This run uses the ASAP7 PDK with modified .lib files. The gates' delay, capacitance and power values were changed, so the results differ from those of the original ASAP7. The other PDK files (.lef, .gds, wire RC) are unchanged.

`src/rtl/freq_divider_multi_if.sv`:
```
// Control and output bundle for the multi-channel clock divider.
// The master side drives enables, modes, sync and divide values; the slave side
// (the divider) returns the divided clocks and terminal-count strobes.
interface freq_divider_multi_if #(
   parameter int unsigned CNT_W = 12,
   parameter int unsigned N_CH  = 4
);
   logic [N_CH-1:0]       enable;
   logic [N_CH-1:0]       mode;
   logic                  sync;
   logic [N_CH*CNT_W-1:0] div_value;
   logic [N_CH-1:0]       div_out;
   logic [N_CH-1:0]       tick;

   modport master (
      output enable,
      output mode,
      output sync,
      output div_value,
      input  div_out,
      input  tick
   );

   modport slave (
      input  enable,
      input  mode,
      input  sync,
      input  div_value,
      output div_out,
      output tick
   );
endinterface

```
`src/rtl/freq_divider_multi.sv`:
```
// Multi-channel programmable clock divider feeding the DPWM counters.
// Each channel counts 0..D and emits a one-cycle tick at the terminal count.
// Toggle mode (mode=0) flips div_out on every tick for a 50% duty clock of period
// 2*(D+1); pulse mode (mode=1) makes div_out a copy of the tick strobe.
// The divide value is shadowed into div_q only while the counter restarts, so a
// change on div_value never shortens or stretches the period in progress.
module freq_divider_multi #(
   parameter int unsigned CNT_W = 12,
   parameter int unsigned N_CH  = 4
) (
   input  logic                  clk,
   input  logic                  reset,
   freq_divider_multi_if.slave   bus
);

   logic [CNT_W-1:0] cnt_q [N_CH];
   logic [CNT_W-1:0] div_q [N_CH];
   logic [N_CH-1:0]  div_out_q;
   logic [N_CH-1:0]  tick_q;

   // Per-channel counter, shadow divide value and registered outputs.
   always_ff @(posedge clk or posedge reset) begin
      if (reset) begin
         for (int i = 0; i < int'(N_CH); i++) begin
            cnt_q[i] <= '0;
            div_q[i] <= '0;
         end
         div_out_q <= '0;
         tick_q    <= '0;
      end else begin
         for (int i = 0; i < int'(N_CH); i++) begin
            if (!bus.enable[i] || bus.sync) begin
               // Idle or phase-align: park at count 0 and keep tracking div_value,
               // so the next period starts with the current divide value.
               // sync wins over a coincident terminal count, suppressing its tick.
               cnt_q[i]     <= '0;
               div_q[i]     <= bus.div_value[i*CNT_W +: CNT_W];
               div_out_q[i] <= 1'b0;
               tick_q[i]    <= 1'b0;
            end else if (cnt_q[i] == div_q[i]) begin
               // Terminal count: restart the period and reload the shadow value.
               cnt_q[i]     <= '0;
               div_q[i]     <= bus.div_value[i*CNT_W +: CNT_W];
               tick_q[i]    <= 1'b1;
               div_out_q[i] <= bus.mode[i] ? 1'b1 : ~div_out_q[i];
            end else begin
               // cnt stays below div_q here, so the increment cannot wrap.
               cnt_q[i]  <= cnt_q[i] + CNT_W'(1);
               tick_q[i] <= 1'b0;
               if (bus.mode[i]) begin
                  div_out_q[i] <= 1'b0;
               end
            end
         end
      end
   end

   assign bus.div_out = div_out_q;
   assign bus.tick    = tick_q;

endmodule

```
`src/flat_wrapper.sv`:
```
// flat-port wrapper written by rule: the top's interface ports become plain ports
module freq_divider_multi_flat 
#(
   parameter int unsigned CNT_W = 12,
   parameter int unsigned N_CH  = 4
)
  (clk, reset, bus_enable, bus_mode, bus_sync, bus_div_value, bus_div_out, bus_tick);
  freq_divider_multi_if #(.CNT_W(CNT_W), .N_CH(N_CH)) bus_i ();
  input  logic clk;
  input  logic reset;
  input wire logic [$bits(bus_i.enable)-1:0] bus_enable;
  input wire logic [$bits(bus_i.mode)-1:0] bus_mode;
  input wire logic [$bits(bus_i.sync)-1:0] bus_sync;
  input wire logic [$bits(bus_i.div_value)-1:0] bus_div_value;
  output wire logic [$bits(bus_i.div_out)-1:0] bus_div_out;
  output wire logic [$bits(bus_i.tick)-1:0] bus_tick;
  assign bus_i.enable = bus_enable;
  assign bus_i.mode = bus_mode;
  assign bus_i.sync = bus_sync;
  assign bus_i.div_value = bus_div_value;
  assign bus_div_out = bus_i.div_out;
  assign bus_tick = bus_i.tick;
  freq_divider_multi #(.CNT_W(CNT_W), .N_CH(N_CH)) u_core (.clk(clk), .reset(reset), .bus(bus_i));
endmodule
```
`config.mk`:
```
export PLATFORM = asap7
export DESIGN_NAME = freq_divider_multi_flat
export DESIGN_NICKNAME = d
export VERILOG_FILES = /design/src/rtl/freq_divider_multi_if.sv /design/src/rtl/freq_divider_multi.sv /design/src/flat_wrapper.sv
export SDC_FILE = /design/constraint.sdc
export NUM_CORES = 1
export LEC_CHECK = 0
export BUFFER_PORTS_ARGS = -buffer_cell BUFx2_ASAP7_75t_R
export CAP_MARGIN = 30
export CORE_MARGIN = 0.75
export CORE_UTILIZATION = 45
export CORNER = TC
export CTS_CLUSTER_DIAMETER = 5
export DETAILED_ROUTE_END_ITERATION = 8
export HOLD_SLACK_MARGIN = 5.0
export SYNTH_ARGS = -nofsm -noshare
export SYNTH_HDL_FRONTEND = slang
export SYNTH_SLANG_ARGS = --single-unit
export TC_NLDM_LIB_FILES = /design/modified/asap7sc7p5t_AO_RVT_TT_nldm_211120.lib /design/modified/asap7sc7p5t_INVBUF_RVT_TT_nldm_220122.lib /design/modified/asap7sc7p5t_OA_RVT_TT_nldm_211120.lib /design/modified/asap7sc7p5t_SIMPLE_RVT_TT_nldm_211120.lib /design/modified/asap7sc7p5t_SEQ_RVT_TT_nldm_220123.lib
```
`constraint.sdc`:
```
# times in ps, capacitances in fF
create_clock -name clk -period 920 [get_ports clk]
set_input_delay 46 -clock clk [delete_from_list [all_inputs] [get_ports clk]]
set_output_delay 46 -clock clk [all_outputs]
set_load 1 [all_outputs]
```
`asap7_excerpts/config.mk`:
```
# Excerpt of asap7/config.mk
# A value set with ?= is a default, which the design's own settings replace.
export DONT_USE_CELLS          = *x1p*_ASAP7* *xp*_ASAP7*
export DONT_USE_CELLS          += SDF* ICG*
export IO_PLACER_H             ?= M4
export IO_PLACER_V             ?= M5
export MIN_ROUTING_LAYER       ?= M2
export MIN_CLK_ROUTING_LAYER   ?= M4
export MAX_ROUTING_LAYER       ?= M7
```
`asap7_excerpts/tech.lef`:
```
# Excerpt of asap7/lef/asap7_tech_1x_201209.lef
LAYER M1
  TYPE ROUTING ;
  DIRECTION VERTICAL ;
  PITCH 0.036 ;
  WIDTH 0.018 ;
END M1
LAYER M2
  TYPE ROUTING ;
  DIRECTION HORIZONTAL ;
  WIDTH 0.018 ;
  PITCH 0.045 0.036 ;
END M2
LAYER M3
  TYPE ROUTING ;
  DIRECTION VERTICAL ;
  PITCH 0.036 ;
  WIDTH 0.018 ;
END M3
LAYER M4
  TYPE ROUTING ;
  DIRECTION HORIZONTAL ;
  PITCH 0.048 ;
  WIDTH 0.024 ;
END M4
LAYER M5
  TYPE ROUTING ;
  DIRECTION VERTICAL ;
  PITCH 0.048 ;
  WIDTH 0.024 ;
END M5
LAYER M6
  TYPE ROUTING ;
  DIRECTION HORIZONTAL ;
  PITCH 0.064 ;
  WIDTH 0.032 ;
END M6
LAYER M7
  TYPE ROUTING ;
  DIRECTION VERTICAL ;
  PITCH 0.064 ;
  WIDTH 0.032 ;
  TYPE ROUTING ;
  DIRECTION VERTICAL ;
END M7
# Excerpt of asap7/lef/asap7sc7p5t_28_R_1x_220121a.lef
SITE asap7sc7p5t
  CLASS CORE ;
  SIZE 0.054 BY 0.270 ;
END asap7sc7p5t
```
`asap7_excerpts/setRC.tcl`:
```
# Excerpt of asap7/setRC.tcl
# Resistance in kohm and capacitance in fF, per um of wire. Final timing uses extracted values instead.
set_layer_rc -layer M2 -resistance 4.62311E-02 -capacitance 1.84542E-01
set_layer_rc -layer M3 -resistance 3.63251E-02 -capacitance 1.53955E-01
set_layer_rc -layer M4 -resistance 2.03083E-02 -capacitance 1.89434E-01
set_layer_rc -layer M5 -resistance 1.93005E-02 -capacitance 1.71593E-01
set_layer_rc -layer M6 -resistance 1.18619E-02 -capacitance 1.76146E-01
set_layer_rc -layer M7 -resistance 1.25311E-02 -capacitance 1.47030E-01
set_wire_rc -signal -resistance 3.23151E-02 -capacitance 1.73323E-01
set_wire_rc -clock -resistance 5.13971E-02 -capacitance 1.44549E-01
```
`asap7_excerpts/modified/cells.lib`:
```
/* modified .lib (not the original values) */
/* Excerpt of the modified library that the flow read. It holds, for a selection of cell families,
   the type with the most total area after synthesis (run 1). It also covers part of the worst setup
   path after synthesis (run 1). Some of that path's arcs have their delay table, with only the
   index points near the path's slews and loads. Where several tables fit an arc's edges, the
   slowest sets its delay; tables that set no delay on this path are left out. The other tables are
   samples, cut to their first index points. Units and nominal conditions, the same in each file,
   are given once. Everything else is left out. */
/* /design/modified/asap7sc7p5t_AO_RVT_TT_nldm_211120.lib (modified) */
library (asap7sc7p5t_AO_RVT_TT_nldm_211120) {
  delay_model : table_lookup;
  capacitive_load_unit (1,ff);
  leakage_power_unit : "1pW";
  time_unit : "1ps";
  voltage_unit : "1V";
  nom_voltage : 0.7;
  lu_table_template (delay_template_7x7_x1) {
    variable_1 : input_net_transition;
    variable_2 : total_output_net_capacitance;
  }
  cell (AO22x1_ASAP7_75t_R) {
    area : 0.13122;
    leakage_power () {
      value : 103.094;
    }
    pin (Y) {
      direction : output;
      function : "(A1 * A2) + (B1 * B2)";
      timing () {
        related_pin : "A1";
        timing_sense : positive_unate;
        timing_type : combinational;
        cell_rise (delay_template_7x7_x1) {
          index_1 ("5, 10, 20");
          index_2 ("0.72, 1.44, 2.88");
          values ( \
            "21.0528, 24.648, 30.9269", \
            "22.2389, 25.8314, 32.1103", \
            "24.5512, 28.1355, 34.4173" \
          );
        }
      }
    }
    pin (A1) {
      direction : input;
      capacitance : 0.440477;
    }
    pin (A2) {
      direction : input;
      capacitance : 0.48212;
    }
    pin (B1) {
      direction : input;
      capacitance : 0.46838;
    }
    pin (B2) {
      direction : input;
      capacitance : 0.499662;
    }
  }
}
/* /design/modified/asap7sc7p5t_INVBUF_RVT_TT_nldm_220122.lib (modified) */
library (asap7sc7p5t_INVBUF_RVT_TT_nldm_211120) {
  lu_table_template (delay_template_7x7_x1) {
    variable_1 : input_net_transition;
    variable_2 : total_output_net_capacitance;
  }
  cell (BUFx2_ASAP7_75t_R) {
    area : 0.0729;
    leakage_power () {
      value : 95.4982;
    }
    pin (Y) {
      direction : output;
      function : "A";
      timing () {
        related_pin : "A";
        timing_sense : positive_unate;
        timing_type : combinational;
        cell_rise (delay_template_7x7_x1) {
          index_1 ("5, 10");
          index_2 ("1.44, 2.88, 5.76");
          values ( \
            "11.4832, 13.7314, 17.7828", \
            "12.6886, 14.8896, 19.0152" \
          );
        }
      }
    }
    pin (A) {
      direction : input;
      capacitance : 0.491537;
    }
  }
  cell (INVx1_ASAP7_75t_R) {
    area : 0.04374;
    leakage_power () {
      value : 27.6258;
    }
    pin (Y) {
      direction : output;
      function : "!A";
      timing () {
        related_pin : "A";
        timing_sense : negative_unate;
        timing_type : combinational;
        cell_rise (delay_template_7x7_x1) {
          index_1 ("5, 10");
          index_2 ("0.72, 1.44, 2.88");
          values ( \
            "4.76593, 6.79046, 10.7471", \
            "6.00256, 8.01497, 11.9459" \
          );
        }
      }
    }
    pin (A) {
      direction : input;
      capacitance : 0.576533;
    }
  }
}
/* /design/modified/asap7sc7p5t_OA_RVT_TT_nldm_211120.lib (modified) */
library (asap7sc7p5t_OA_RVT_TT_nldm_211120) {
  lu_table_template (delay_template_7x7_x1) {
    variable_1 : input_net_transition;
    variable_2 : total_output_net_capacitance;
  }
  cell (OA21x2_ASAP7_75t_R) {
    area : 0.10206;
    leakage_power () {
      value : 97.8021;
    }
    pin (Y) {
      direction : output;
      function : "(A1 * B) + (A2 * B)";
      timing () {
        related_pin : "A1";
        timing_sense : positive_unate;
        timing_type : combinational;
        cell_rise (delay_template_7x7_x1) {
          index_1 ("5, 10");
          index_2 ("1.44, 2.88, 5.76");
          values ( \
            "17.8797, 21.0058, 26.4317", \
            "19.1689, 22.2929, 27.712" \
          );
        }
      }
    }
    pin (A1) {
      direction : input;
      capacitance : 0.460388;
    }
    pin (A2) {
      direction : input;
      capacitance : 0.48546;
    }
    pin (B) {
      direction : input;
      capacitance : 0.475303;
    }
  }
}
/* /design/modified/asap7sc7p5t_SIMPLE_RVT_TT_nldm_211120.lib (modified) */
library (asap7sc7p5t_SIMPLE_RVT_TT_nldm_211120) {
  lu_table_template (delay_template_7x7_x1) {
    variable_1 : input_net_transition;
    variable_2 : total_output_net_capacitance;
  }
  power_lut_template (power_template_7x7_x1) {
    variable_1 : input_transition_time;
    variable_2 : total_output_net_capacitance;
  }
  cell (AND2x4_ASAP7_75t_R) {
    area : 0.1458;
    pin (Y) {
      direction : output;
      function : "(A * B)";
      timing () {
        related_pin : "B";
        timing_sense : positive_unate;
        timing_type : combinational;
        cell_rise (delay_template_7x7_x1) {
          index_1 ("5, 10, 20");
          index_2 ("2.88, 5.76, 11.52");
          values ( \
            "17.5551, 20.9321, 26.8322", \
            "18.9682, 22.3336, 28.2381", \
            "21.9745, 25.3313, 31.2349" \
          );
        }
      }
    }
    pin (A) {
      direction : input;
      capacitance : 0.808028;
    }
    pin (B) {
      direction : input;
      capacitance : 0.779269;
    }
  }
  cell (AND3x1_ASAP7_75t_R) {
    area : 0.08748;
    leakage_power () {
      value : 107.813;
    }
    pin (Y) {
      direction : output;
      function : "(A * B * C)";
      internal_power () {
        related_pin : "C";
        rise_power (power_template_7x7_x1) {
          index_1 ("5, 10");
          index_2 ("0.72, 1.44, 2.88");
          values ( \
            "0.105765, 0.110378, 0.115337", \
            "0.102287, 0.106689, 0.111678" \
          );
        }
      }
    }
    pin (A) {
      direction : input;
      capacitance : 0.465906;
    }
    pin (B) {
      direction : input;
      capacitance : 0.436882;
    }
    pin (C) {
      direction : input;
      capacitance : 0.436309;
    }
  }
  cell (NAND2x1_ASAP7_75t_R) {
    area : 0.08748;
    leakage_power () {
      value : 103.096;
    }
    pin (Y) {
      direction : output;
      function : "(!A) + (!B)";
      timing () {
        related_pin : "A";
        timing_sense : negative_unate;
        timing_type : combinational;
        cell_rise (delay_template_7x7_x1) {
          index_1 ("5, 10");
          index_2 ("0.72, 1.44, 2.88");
          values ( \
            "9.44316, 12.1406, 17.4017", \
            "11.0042, 13.7901, 19.0337" \
          );
        }
      }
    }
    pin (A) {
      direction : input;
      capacitance : 1.109;
    }
    pin (B) {
      direction : input;
      capacitance : 1.10917;
    }
  }
  cell (NOR2x1_ASAP7_75t_R) {
    area : 0.08748;
    leakage_power () {
      value : 43.4933;
    }
    pin (Y) {
      direction : output;
      function : "(!A * !B)";
      timing () {
        related_pin : "A";
        timing_sense : negative_unate;
        timing_type : combinational;
        cell_rise (delay_template_7x7_x1) {
          index_1 ("5, 10, 20");
          index_2 ("0.72, 1.44, 2.88");
          values ( \
            "6.45732, 8.40936, 12.2549", \
            "7.50346, 9.4709, 13.3364", \
            "9.16443, 11.3537, 15.24" \
          );
        }
      }
    }
    pin (A) {
      direction : input;
      capacitance : 1.02139;
    }
    pin (B) {
      direction : input;
      capacitance : 1.03752;
    }
  }
  cell (OR3x1_ASAP7_75t_R) {
    area : 0.08748;
    leakage_power () {
      value : 67.1748;
    }
    pin (Y) {
      direction : output;
      function : "(A) + (B) + (C)";
    }
    pin (A) {
      direction : input;
      capacitance : 0.632915;
    }
    pin (B) {
      direction : input;
      capacitance : 0.591776;
    }
    pin (C) {
      direction : input;
      capacitance : 0.592082;
    }
  }
  cell (OR5x1_ASAP7_75t_R) {
    area : 0.11664;
    pin (Y) {
      direction : output;
      function : "(A) + (B) + (C) + (D) + (E)";
      timing () {
        related_pin : "D";
        timing_sense : positive_unate;
        timing_type : combinational;
        cell_fall (delay_template_7x7_x1) {
          index_1 ("40, 80");
          index_2 ("0.72, 1.44, 2.88, 5.76, 11.52");
          values ( \
            "52.424, 57.0538, 64.4565, 76.5531, 97.5252", \
            "57.9916, 62.7414, 70.3157, 82.5475, 103.575" \
          );
        }
      }
    }
    pin (A) {
      direction : input;
      capacitance : 0.552827;
    }
    pin (B) {
      direction : input;
      capacitance : 0.502544;
    }
    pin (C) {
      direction : input;
      capacitance : 0.500766;
    }
    pin (D) {
      direction : input;
      capacitance : 0.501441;
    }
    pin (E) {
      direction : input;
      capacitance : 0.54136;
    }
  }
  cell (TIEHIx1_ASAP7_75t_R) {
    area : 0.04374;
    leakage_power () {
      value : 0.868065;
    }
    pin (H) {
      direction : output;
      function : "1";
    }
  }
  cell (XOR2x2_ASAP7_75t_R) {
    area : 0.16038;
    leakage_power () {
      value : 272.796;
    }
    pin (Y) {
      direction : output;
      function : "(A * !B) + (!A * B)";
      timing () {
        related_pin : "B";
        timing_sense : negative_unate;
        timing_type : combinational;
        when : "A";
        cell_rise (delay_template_7x7_x1) {
          index_1 ("20, 40");
          index_2 ("1.44, 2.88");
          values ( \
            "37.7394, 41.5295", \
            "43.6157, 47.4716" \
          );
        }
      }
      internal_power () {
        related_pin : "B";
        when : "!A";
        rise_power (power_template_7x7_x1) {
          index_1 ("5, 10");
          index_2 ("1.44, 2.88");
          values ( \
            "0.324817, 0.334975", \
            "0.32022, 0.330939" \
          );
        }
      }
    }
    pin (A) {
      direction : input;
      capacitance : 0.994504;
    }
    pin (B) {
      direction : input;
      capacitance : 1.04979;
    }
  }
}
/* /design/modified/asap7sc7p5t_SEQ_RVT_TT_nldm_220123.lib (modified) */
library (asap7sc7p5t_SEQ_RVT_TT_nldm_220123) {
  lu_table_template (delay_template_7x7) {
    variable_1 : input_net_transition;
    variable_2 : total_output_net_capacitance;
  }
  power_lut_template (passive_power_template_7x1) {
    variable_1 : input_transition_time;
  }
  cell (DFFASRHQNx1_ASAP7_75t_R) {
    area : 0.37908;
    leakage_power () {
      value : 230.844;
    }
    pin (QN) {
      direction : output;
      function : "IQN";
      timing () {
        related_pin : "CLK";
        timing_sense : non_unate;
        timing_type : rising_edge;
        cell_fall (delay_template_7x7) {
          index_1 ("5, 10");
          index_2 ("2.88, 5.76");
          values ( \
            "80.6593, 96.7744", \
            "82.7345, 98.8494" \
          );
        }
      }
    }
    pin (CLK) {
      direction : input;
      capacitance : 0.527705;
      internal_power () {
        when : "(!D * !RESETN * !SETN * !QN)";
        rise_power (passive_power_template_7x1) {
          index_1 ("5, 10");
          values ( \
            "0.429893, 0.425214" \
          );
        }
      }
    }
    pin (D) {
      direction : input;
      capacitance : 0.640314;
    }
    pin (RESETN) {
      direction : input;
      capacitance : 0.843361;
    }
    pin (SETN) {
      direction : input;
      capacitance : 1.23057;
    }
    ff (IQN,IQNN) {
      clear : "!SETN";
      clocked_on : "CLK";
      next_state : "!D";
      preset : "!RESETN";
    }
  }
}
```
Results with the modified .lib:
# --- Use of the excerpt's cells after synthesis (run 1) ---
synth_cell_usage:
  columns: ["cell_type", "n", "total_area_um2"]
  rows:
  - ["DFFASRHQNx1", 104, 39.424]
  - ["XOR2x2", 59, 9.462]
  - ["AND3x1", 84, 7.348]
  - ["AO22x1", 48, 6.299]
  - ["OR3x1", 60, 5.249]
  - ["OA21x2", 48, 4.899]
  - ["BUFx2", 61, 4.447]
  - ["NAND2x1", 33, 2.887]
  - ["INVx1", 62, 2.712]
  - ["OR5x1", 13, 1.516]
  - ["NOR2x1", 4, 0.350]
  - ["AND2x4", 1, 0.146]
  - ["TIEHIx1", 1, 0.044]
  - ["types not in the excerpt (10)", 180, 21.403]
  - ["total", 758, 106.186]

# --- Slew, load and delay along the worst setup path after synthesis (run 1) ---
# OpenSTA, ideal clock, no wires.
synth_launch:
  path_type: "register to register"
  launch_clock_arrival_ps: 0.0
synth_path_arcs:
  columns: ["cell_type", "arc", "edge_in_out", "input_transition_ps", "fanout", "load_fF", "cell_delay_ps", "out_arrival_ps"]
  rows:
  - ["DFFASRHQNx1", "CLK->QN", "rise->fall", 0.0, 5, 4.06, 85.2, 85.2]
  - ["OR5x1", "D->Y", "fall->fall", 54.8, 7, 4.33, 72.8, 157.9]
  - ["OR5x1", "D->Y", "fall->fall", 42.1, 4, 2.85, 64.6, 222.5]
  - ["XOR2x2", "B->Y", "fall->rise", 32.0, 1, 0.78, 39.5, 262.0]
  - ["AND2x4", "B->Y", "rise->rise", 10.1, 1, 0.64, 16.4, 278.4]
synth_path_end:
  arrival_time_ps: 278.4
  t_required_ps: 897.9
  slack_ps: 619.5

Results with the modified .lib:
==> results of run 1 <==
-- sequential cells by signal, indices dropped and copies added, names as in the netlist --
| name | count |
|---|---|
| u_core.bus.div_out | 4 |
| u_core.div_q | 48 |
| u_core.cnt_q | 48 |
| u_core.bus.tick | 4 |
-- worst register-to-register path, stage by stage (launching register included) --
cell,delay (ps)
DFFASRHQNx1,105
OR5x1,75
OR5x1,68
XOR2x2,41
AND2x4,17
-- kinds of logic after synthesis --
kind of cell | synth area share, %
and+or+nand+nor | 27.0
buffers and inverters | 6.96
AOI/OAI and AO/OA | 12.7
xor gates and xnor gates | 16.2
DFF | 37.1
other | 0.0412
-- per-layer routing --
layer	vias to the layer above	part of all wire (%)
M5	0	1.6
M4	41	6.5
M3	427	52
M7	-	0
M6	0	0
M1	2797	-
M2	4219	40
-- power groups by stage --
stage | Combinational (mW) | Clock, mW | Sequential, mW
2_1_floorplan | 0.0780 | 0 | 0.172
3_5_place_dp | 0.0852 | 0 | 0.174
3_3_place_gp | 0.0843 | 0 | 0.174
5_1_grt | 0.0892 | 0.103 | 0.170
6_report | 0.0857 | 0.0984 | 0.170
4_1_cts | 0.0854 | 0.0997 | 0.170
-- path summary, 6_finish.rpt --
kind | start | endpoint | slack (ps)
max in group asynchronous | reset | u_core.cnt_q[9]$_DFF_PP0_ | 770
min in group asynchronous | reset | u_core.bus.tick[0]$_DFF_PP0_ | 16
min | bus_mode[0] | u_core.bus.div_out[0]$_DFFE_PP0P_ | 12
min reg2reg | u_core.bus.div_out[3]$_DFFE_PP0P_ | u_core.bus.div_out[3]$_DFFE_PP0P_ | 81
max | u_core.cnt_q[0]$_DFF_PP0_ | u_core.cnt_q[10]$_DFF_PP0_ | 595
max reg2reg | u_core.cnt_q[0]$_DFF_PP0_ | u_core.cnt_q[10]$_DFF_PP0_ | 595
-- Yosys cell counts --
cell / number / share of area [%]
BUFx6f: 1 / 0.14
OR3x1: 60 / 4.9
BUFx2: 61 / 4.2
XOR2x2: 59 / 8.9
OR5x1: 13 / 1.4
AND4x1: 60 / 5.8
AND2x4: 1 / 0.14
OAI21x1: 12 / 1.3
OR2x2: 12 / 0.99
AND3x1: 84 / 6.9
AND2x2: 18 / 1.5
DFFASRHQNx1: 104 / 37
OA31x2: 4 / 0.82
INVx1: 62 / 2.6
NOR2x1: 4 / 0.33
BUFx3: 1 / 0.082
OR4x1: 23 / 2.2
TIEHIx1: 1 / 0.041
NAND2x1: 33 / 2.7
OA21x2: 48 / 4.6
AND3x2: 1 / 0.096
AO22x1: 48 / 5.9
XNOR2x2: 48 / 7.2
-- layout make-up --
class	count	area (sq um)	area share [%]
Tap cell	112	3.27	2.82
Inverter	62	2.73	2.35
Multi-Input combinational cell	528	59.3	51.2
Clock inverter	2	0.175	0.151
Clock buffer	12	1.53	1.32
Tie cell	104	4.55	3.92
Timing Repair Buffer	68	4.99	4.30
Sequential cell	104	39.4	34.0
-- layout by cell type (no fill, tap or decap), types with 2 or more instances in the layout --
master / instances
DFFASRHQNx1: 104
TIEHIx1: 104
AND3x1: 84
BUFx2: 66
INVx1: 61
AND4x1: 60
OR3x1: 60
XOR2x2: 59
OA21x2: 48
XNOR2x2: 48
AO22x1: 48
NAND2x1: 33
OR4x1: 23
AND2x2: 18
OR5x1: 13
OAI21x1: 12
OR2x2: 12
BUFx4: 9
NOR2x1: 4
OA31x2: 4
BUFx6f: 2
BUFx3: 2
==> flow_summary.ini, run 1 <==
[place]
dp.cells = 978
finalWeightedCongestion = 0.543
hpwl_um = 1490
placed_area_sq_um = 114
pre_cts_ws_ps = 601
portBuffers = 66

[cells_and_area]
area_growth_pct = 9.23
diodes = 0
final_cell_count_no_fill = 992
fill_cells = 1242
postLayoutCoreUtil_pct = 50.0
drive_above_1_share_pct = 31.1
final_cell_area_sq_um = 116
nets = 936

[synth]
yosysWarnings = 1
syn_inst = 758
synth-seq-cells = 104
synth-seq-area-share_pct = 37.1
synth.cell_area_sq_um = 106
synth_cell_type_count = 23
avgSynthCellArea_sq_um = 0.140

[cts]
cts_resized = 0
clockBufferDepth = 2
cts_setup_buffers = 0
clkSinkCount = 104
cts-root-buf = BUFx4
insertion_delay_ps = 45
hold_buffers = 0
clk_transition_reported_paths_ps = 24
cts_tree = done
cts_max_level = 3
cts_buffers = 9

[setup_path]
critical_path_buf_inv_count = 0
crit_path_frequent_cell = OR5x1
cp-start-kind = flip-flop
end_kind = flip-flop
crit_chain = OR5x1 > OR5x1 > XOR2x2 > AND2x4
worstPathRequired_ps = 945
worst_ep_arrival_time_ps = 350
crit_slowest_cell = DFFASRHQNx1
rr_worst_depth = 4
critical_path.top_delay_family = simple AND/OR/NAND/NOR gates
worstPathMaxFanout = 7
crit_type = flip-flop to flip-flop
path_depth = 4
cpPeakStageDelay_ps = 105

[global_route]
m3_usage_pct = 19.5
overflow = 0
grt_pass1_wl_um = 3420
grt_max_degree = 57
gr-usage-m4_pct = 2.31
track_usage_pct = 9.17
grt_busiest_layer = M2
grt_pass1_vias = 7021
use_m2_pct = 21.2

[drt]
wl_m3_um = 1110
drtPass1Iterations = 4
vias_per_cell = 7.54
ant_nets = 0
wl_m2_um = 848
dr_wl_m4_um = 138
drc = 0
vias = 7484
drtIter0Drc = 109
wl_um = 2130
drt-wirelength-per-cell_um = 2.14

[power]
vdd_drop_max_mv = 1.04
power.leakage_nw = 64.9
power_per_cell_area_nw_per_um2 = 3050
pwr-share-comb_pct = 24.2
total_power_mw = 0.354
internal_power_mw = 0.265
p_clk_share_pct = 27.8
netSwitchingFraction_pct = 25.1
switchingPower_mw = 0.0889
seqPwrFrac_pct = 47.9

[sta]
rsz0062_at_grt = false
finalSetupViolCount = 0
skew_ps = 4.97
period_share_pct = 35.3
hold_violations = 0
slew_headroom_pct = 38.1
worst_slack_ps = 595
hold_ws_ps = 12.2
min_period_ps = 325
fmax_mhz = 3080
max_slew.worst_pin.slew_ps = 198
slew_violations = 0
fin_setup_tns_ps = 0

[floorplan]
io_pins = 67
rows = 56
die_w_um = 16.9
initial_utilization_pct = 45.8
die-area_sq_um = 284
fp.dieH_um = 16.9
core_sq_um = 232

[outcome]
status = complete, no violations

[min_path]
hold_class = input pin to flip-flop
holdPathStages = 4

[flow_run]
cap_violations = 0
(Power assumes the default switching activity.)
==> inputs of run 2 (changes only) <==
Settings changed: PLACE_DENSITY set to 0.67.
Clock period 920 ps to 270 ps, I/O delays scaled along.
Results with the modified .lib:
==> flow_summary.ini, run 2 (synthesis gave the netlist of run 1 again) <==
[setup_path]
worstPathRequired_ps = 298
r2r_slack_ps = -1
crit_chain = OR5x1 > OR4x1 > XOR2x2 > AND2x2
rr_worst_depth = 4
crit_type = flip-flop to flip-flop
r2r_start = u_core.cnt_q[12]$_DFF_PP0_
crit_path_end = u_core.cnt_q[23]$_DFF_PP0_
worst_ep_arrival_time_ps = 299
end_kind = flip-flop
crit_slowest_cell = DFFASRHQNx1
cpPeakStageDelay_ps = 84
rr_endpoint = u_core.cnt_q[23]$_DFF_PP0_
worstPathMaxFanout = 5
startpoint = u_core.cnt_q[12]$_DFF_PP0_
cp-start-kind = flip-flop

[cells_and_area]
final_common_cell = BUFx3
drive_above_1_share_pct = 44.5
area_growth_pct = 26.6
final_cell_count_no_fill = 1201
mostFrequentLayoutCells = BUFx3, BUFx2, DFFASRHQNx1, TIEHIx1, AND3x1
reg_top3 = u_core.cnt_q (48), u_core.div_q (48)
multiInputGateArea_sq_um = 59.4
regArea_sq_um = 39.4
nets = 1143
diodes = 0
fill_cells = 1282

[min_path]
holdPathStages = 4
hold_class = input pin to flip-flop

[sta]
slew_violations = 0
rsz0062_at_grt = true
fin_setup_tns_ps = -1.08
worst_slack_ps = -1.08
period_share_pct = 100
slew_headroom_pct = 71.3
hold_ws_ps = 8.09
hold_violations = 0
min_period_ps = 271
finalSetupViolCount = 1
fmax_mhz = 3690
skew_ps = 6.02
max_slew.worst_pin.slew_ps = 91.8

[drt]
drtIter0Drc = 171
vias = 8093
vias_per_cell = 6.74
drc = 0
wl_um = 2140
drtPass1Iterations = 4
ant_nets = 0
drt-wirelength-per-cell_um = 1.78

[floorplan]
fp.dieH_um = 16.9
initial_utilization_pct = 45.8
die-area_sq_um = 284
core_sq_um = 232
io_pins = 67
rows = 56
die_w_um = 16.9

[global_route]
grt_busiest_layer = M2
track_usage_pct = 9.29
grt_max_degree = 57
use_m2_pct = 21.9
m3_usage_pct = 19.7
grt_pass1_vias = 7545
overflow = 0
gr-usage-m4_pct = 1.79
grt_pass1_wl_um = 3480

[power]
netSwitchingFraction_pct = 26.1
switchingPower_mw = 0.333
power.leakage_nw = 85.4
seqPwrFrac_pct = 44.0
internal_power_mw = 0.944
pwr-share-comb_pct = 31.3
p_clk_share_pct = 24.6
power_per_cell_area_nw_per_um2 = 9500
vdd_drop_max_mv = 3.86
total_power_mw = 1.28

[place]
portBuffers = 66
hpwl_um = 1580
finalWeightedCongestion = 0.554
dp.cells = 1115
pre_cts_ws_ps = 1.63

[cts]
insertion_delay_ps = 47
clk_transition_reported_paths_ps = 26
cts_buffers = 9
cts_max_level = 3
cts-root-buf = BUFx4
clkSinkCount = 104
clockBufferDepth = 2
cts_tree = done

[outcome]
status = complete, but fails checks
violations = negative setup slack

[flow_run]
cap_violations = 0
-- run 2: cell types whose count changed in the layout (fill, tap and decap cells not counted), sizes merged --
cell,before,now
BUF,80,285
CKINVDC,0,3
INV,64,65
-- run 2: power groups by stage --
| stage | Clock (mW) | Sequential (mW) | Combinational (mW) |
|---|---|---|---|
| floorplan | 0 | 0.585 | 0.266 |
| global placement | 0 | 0.578 | 0.375 |
| detailed placement | 0 | 0.578 | 0.377 |
| CTS | 0.319 | 0.563 | 0.398 |
| global route | 0.331 | 0.564 | 0.415 |
| finish | 0.315 | 0.563 | 0.400 |
-- run 2: repair_timing --
action	in CTS	in global routing
setup endpoints to repair	1	22
hold buffers	65	0
endpoints found under the hold margin	126	0
gates resized for setup	0	2
setup buffers	0	5
pin swaps	1	8
-- run 2: area by class of cell --
| class | count | share of cell area (%) |
|---|---|---|
| tie cells | 104 | 3.39 |
| clock buffers | 10 | 0.792 |
| flip-flops and latches | 104 | 29.3 |
| well taps | 112 | 2.43 |
| repair buffers | 275 | 16.9 |
| inverters | 62 | 2.03 |
| clock inverters | 6 | 0.944 |
| multi-input cells | 528 | 44.2 |
-- run 2: how the worst min path moves through the flow --
stage | from | slack, ps | end
2_1_floorplan | bus_mode[0] | 22 | u_core.bus.div_out[0]$_DFFE_PP0P_
3_3_place_gp | reset | 19 | u_core.div_q[25]$_DFFE_PP0P_
3_5_place_dp | reset | 19 | u_core.div_q[31]$_DFFE_PP0P_
4_1_cts | bus_enable[2] | 5 | u_core.bus.div_out[2]$_DFFE_PP0P_
5_1_grt | bus_div_value[34] | 8 | u_core.div_q[22]$_DFFE_PP0P_
6_report | bus_div_value[39] | 8 | u_core.div_q[3]$_DFFE_PP0P_
-- run 2: worst max-delay path, delay by kind of cell (launching register included) --
kind,cells,cell delay (ps)
flip-flops,1,84
XOR/XNOR,1,35
AND/OR/NAND/NOR,3,133
-- run 2: through the flow --
stage / instance area (sq um) / utilization (%)
after floorplan: 111 / -
after global placement: 127 / 54.7
after detailed placement: 127 / 54.7
after CTS: 134 / 57.8
after global routing: 134 / 58.0
final: 134 / 58.0
-- run 2: per-layer routing --
| metal | part of all wire (%) | wire length, um |
|---|---|---|
| M7 | 0 | 0 |
| M6 | 0 | 0 |
| M5 | 1.7 | 36 |
| M4 | 6.9 | 147 |
| M3 | 52 | 1110 |
| M2 | 40 | 849 |
==> inputs of run 3 (changes only) <==
Settings changed: MAX_ROUTING_LAYER set to M5.
Results with the modified .lib:
==> flow_summary.ini, run 3 (synthesis gave the netlist of run 1 again) <==
[power]
vdd_drop_max_mv = 3.98
power_per_cell_area_nw_per_um2 = 9870
total_power_mw = 1.32
power.leakage_nw = 85.1

[floorplan]
rows = 56
fp.dieH_um = 16.9
die_w_um = 16.9
initial_utilization_pct = 45.8
core_sq_um = 232
die-area_sq_um = 284
io_pins = 67

[setup_path]
startpoint = u_core.cnt_q[13]$_DFF_PP0_
rr_endpoint = u_core.cnt_q[23]$_DFF_PP0_
worst_ep_arrival_time_ps = 295
crit_path_end = u_core.cnt_q[23]$_DFF_PP0_
cp-start-kind = flip-flop
end_kind = flip-flop
r2r_slack_ps = 0.6
r2r_start = u_core.cnt_q[13]$_DFF_PP0_
crit_type = flip-flop to flip-flop
rr_worst_depth = 5
worstPathRequired_ps = 296
worstPathMaxFanout = 5

[drt]
drtPass1Iterations = 4
drtIter0Drc = 182
ant_nets = 0
drt-wirelength-per-cell_um = 1.80
vias = 8192
drc = 0
wl_um = 2150
vias_per_cell = 6.86

[cells_and_area]
drive_above_1_share_pct = 44.2
fill_cells = 1305
area_growth_pct = 25.7
regArea_sq_um = 39.4
final_cell_area_sq_um = 133
diodes = 0
reg_top3 = u_core.cnt_q (48), u_core.div_q (48)
mostFrequentLayoutCells = BUFx2, BUFx3, DFFASRHQNx1, TIEHIx1, AND3x1
multiInputGateArea_sq_um = 59.4
final_common_cell = BUFx2
nets = 1137

[sta]
finalSetupViolCount = 0
slew_violations = 0
slew_headroom_pct = 70.4
period_share_pct = 99.8
hold_violations = 0
skew_ps = 4.61
min_period_ps = 269
rsz0062_at_grt = true
hold_ws_ps = 7.66
fmax_mhz = 3710
max_slew.worst_pin.slew_ps = 94.6

[flow_run]
cap_violations = 0

[global_route]
grt_pass1_vias = 7610
grt_max_degree = 57
m3_usage_pct = 19.5
gr-usage-m4_pct = 1.45
overflow = 0
track_usage_pct = 12.1
grt_busiest_layer = M2
grt_pass1_wl_um = 3510
use_m2_pct = 22.4

[place]
hpwl_um = 1580
portBuffers = 66
placed_area_sq_um = 127
finalWeightedCongestion = 0.600

[cts]
cts_buffers = 9
cts_tree = done
clk_transition_reported_paths_ps = 23
cts-root-buf = BUFx4
insertion_delay_ps = 45
cts_max_level = 3
clkSinkCount = 104
clockBufferDepth = 2

[outcome]
status = complete, no violations

[min_path]
holdPathStages = 3
hold_class = input pin to flip-flop
[run 3: cell count changes in the layout (fill, tap and decap cells not counted)]
cell / previous run / this run
BUFx2: 131 / 130
INVx5: 3 / 0
CKINVDCx8: 1 / 0
BUFx6f: 11 / 12
INVx3: 0 / 1
BUFx4: 9 / 10
BUFx16f: 0 / 1
BUFx3: 134 / 129
CKINVDCx5p33: 2 / 0
INVx6: 0 / 2
[run 3: per-stage QoR]
step | setup TNS, ps | util, % | setup WS (ps) | cells
after floorplan | -59.7 | - | -28.7 | 861
after global placement | 0 | 54.7 | 4.38 | 1114
after detailed placement | 0 | 54.7 | 2.80 | 1114
after CTS | 0 | 57.5 | 1.44 | 1194
after global routing | -5.00 | 57.6 | -5.00 | 1195
final | 0 | 57.6 | 0.644 | 1195
[run 3: critical path, cell delays in order, from the launching register on]
cell         delay, ps
DFFASRHQNx1         79
BUFx6f              18
OR5x1               51
OR4x1               48
XOR2x2              35
AND2x2              18
[run 3: power breakdown]
| group | internal [mW] | leakage (nW) | switching [mW] |
|---|---|---|---|
| registers | 0.544 | 13.3 | 0.0193 |
| clock network | 0.184 | 1.69 | 0.171 |
| logic | 0.269 | 70.1 | 0.130 |
| total | 0.997 | 85.1 | 0.320 |
[run 3: final cells by class]
class,instances,area share (%)
Clock buffer,13,1.22
Timing Repair Buffer,269,16.6
Tap cell,112,2.45
Tie cell,104,3.41
Clock inverter,3,0.229
Inverter,62,2.04
Sequential cell,104,29.5
Multi-Input combinational cell,528,44.5
[run 3: worst min path at each step]
stage | startpoint | end | slack [ps]
CTS | bus_div_value[25] | u_core.div_q[13]$_DFFE_PP0P_ | 6
global route | bus_div_value[25] | u_core.div_q[13]$_DFFE_PP0P_ | 6
floorplan | bus_mode[0] | u_core.bus.div_out[0]$_DFFE_PP0P_ | 22
finish | bus_div_value[25] | u_core.div_q[13]$_DFFE_PP0P_ | 8
global placement | reset | u_core.div_q[25]$_DFFE_PP0P_ | 18
detailed placement | reset | u_core.div_q[35]$_DFFE_PP0P_ | 18
[run 3: metal layers]
metal | up-vias | routed length, um
M3 | 398 | 1090
M4 | 66 | 132
M2 | 4527 | 876
M6 | 0 | 0
M7 | - | 0
M1 | 3201 | -
M5 | 0 | 49
[run 3: timing repair]
action,CTS,global route
endpoints found under the setup margin,1,17
pin swaps,1,1
gates resized for setup,0,2
hold buffers,64,0
setup buffers,0,1
endpoints found under the hold margin,123,0
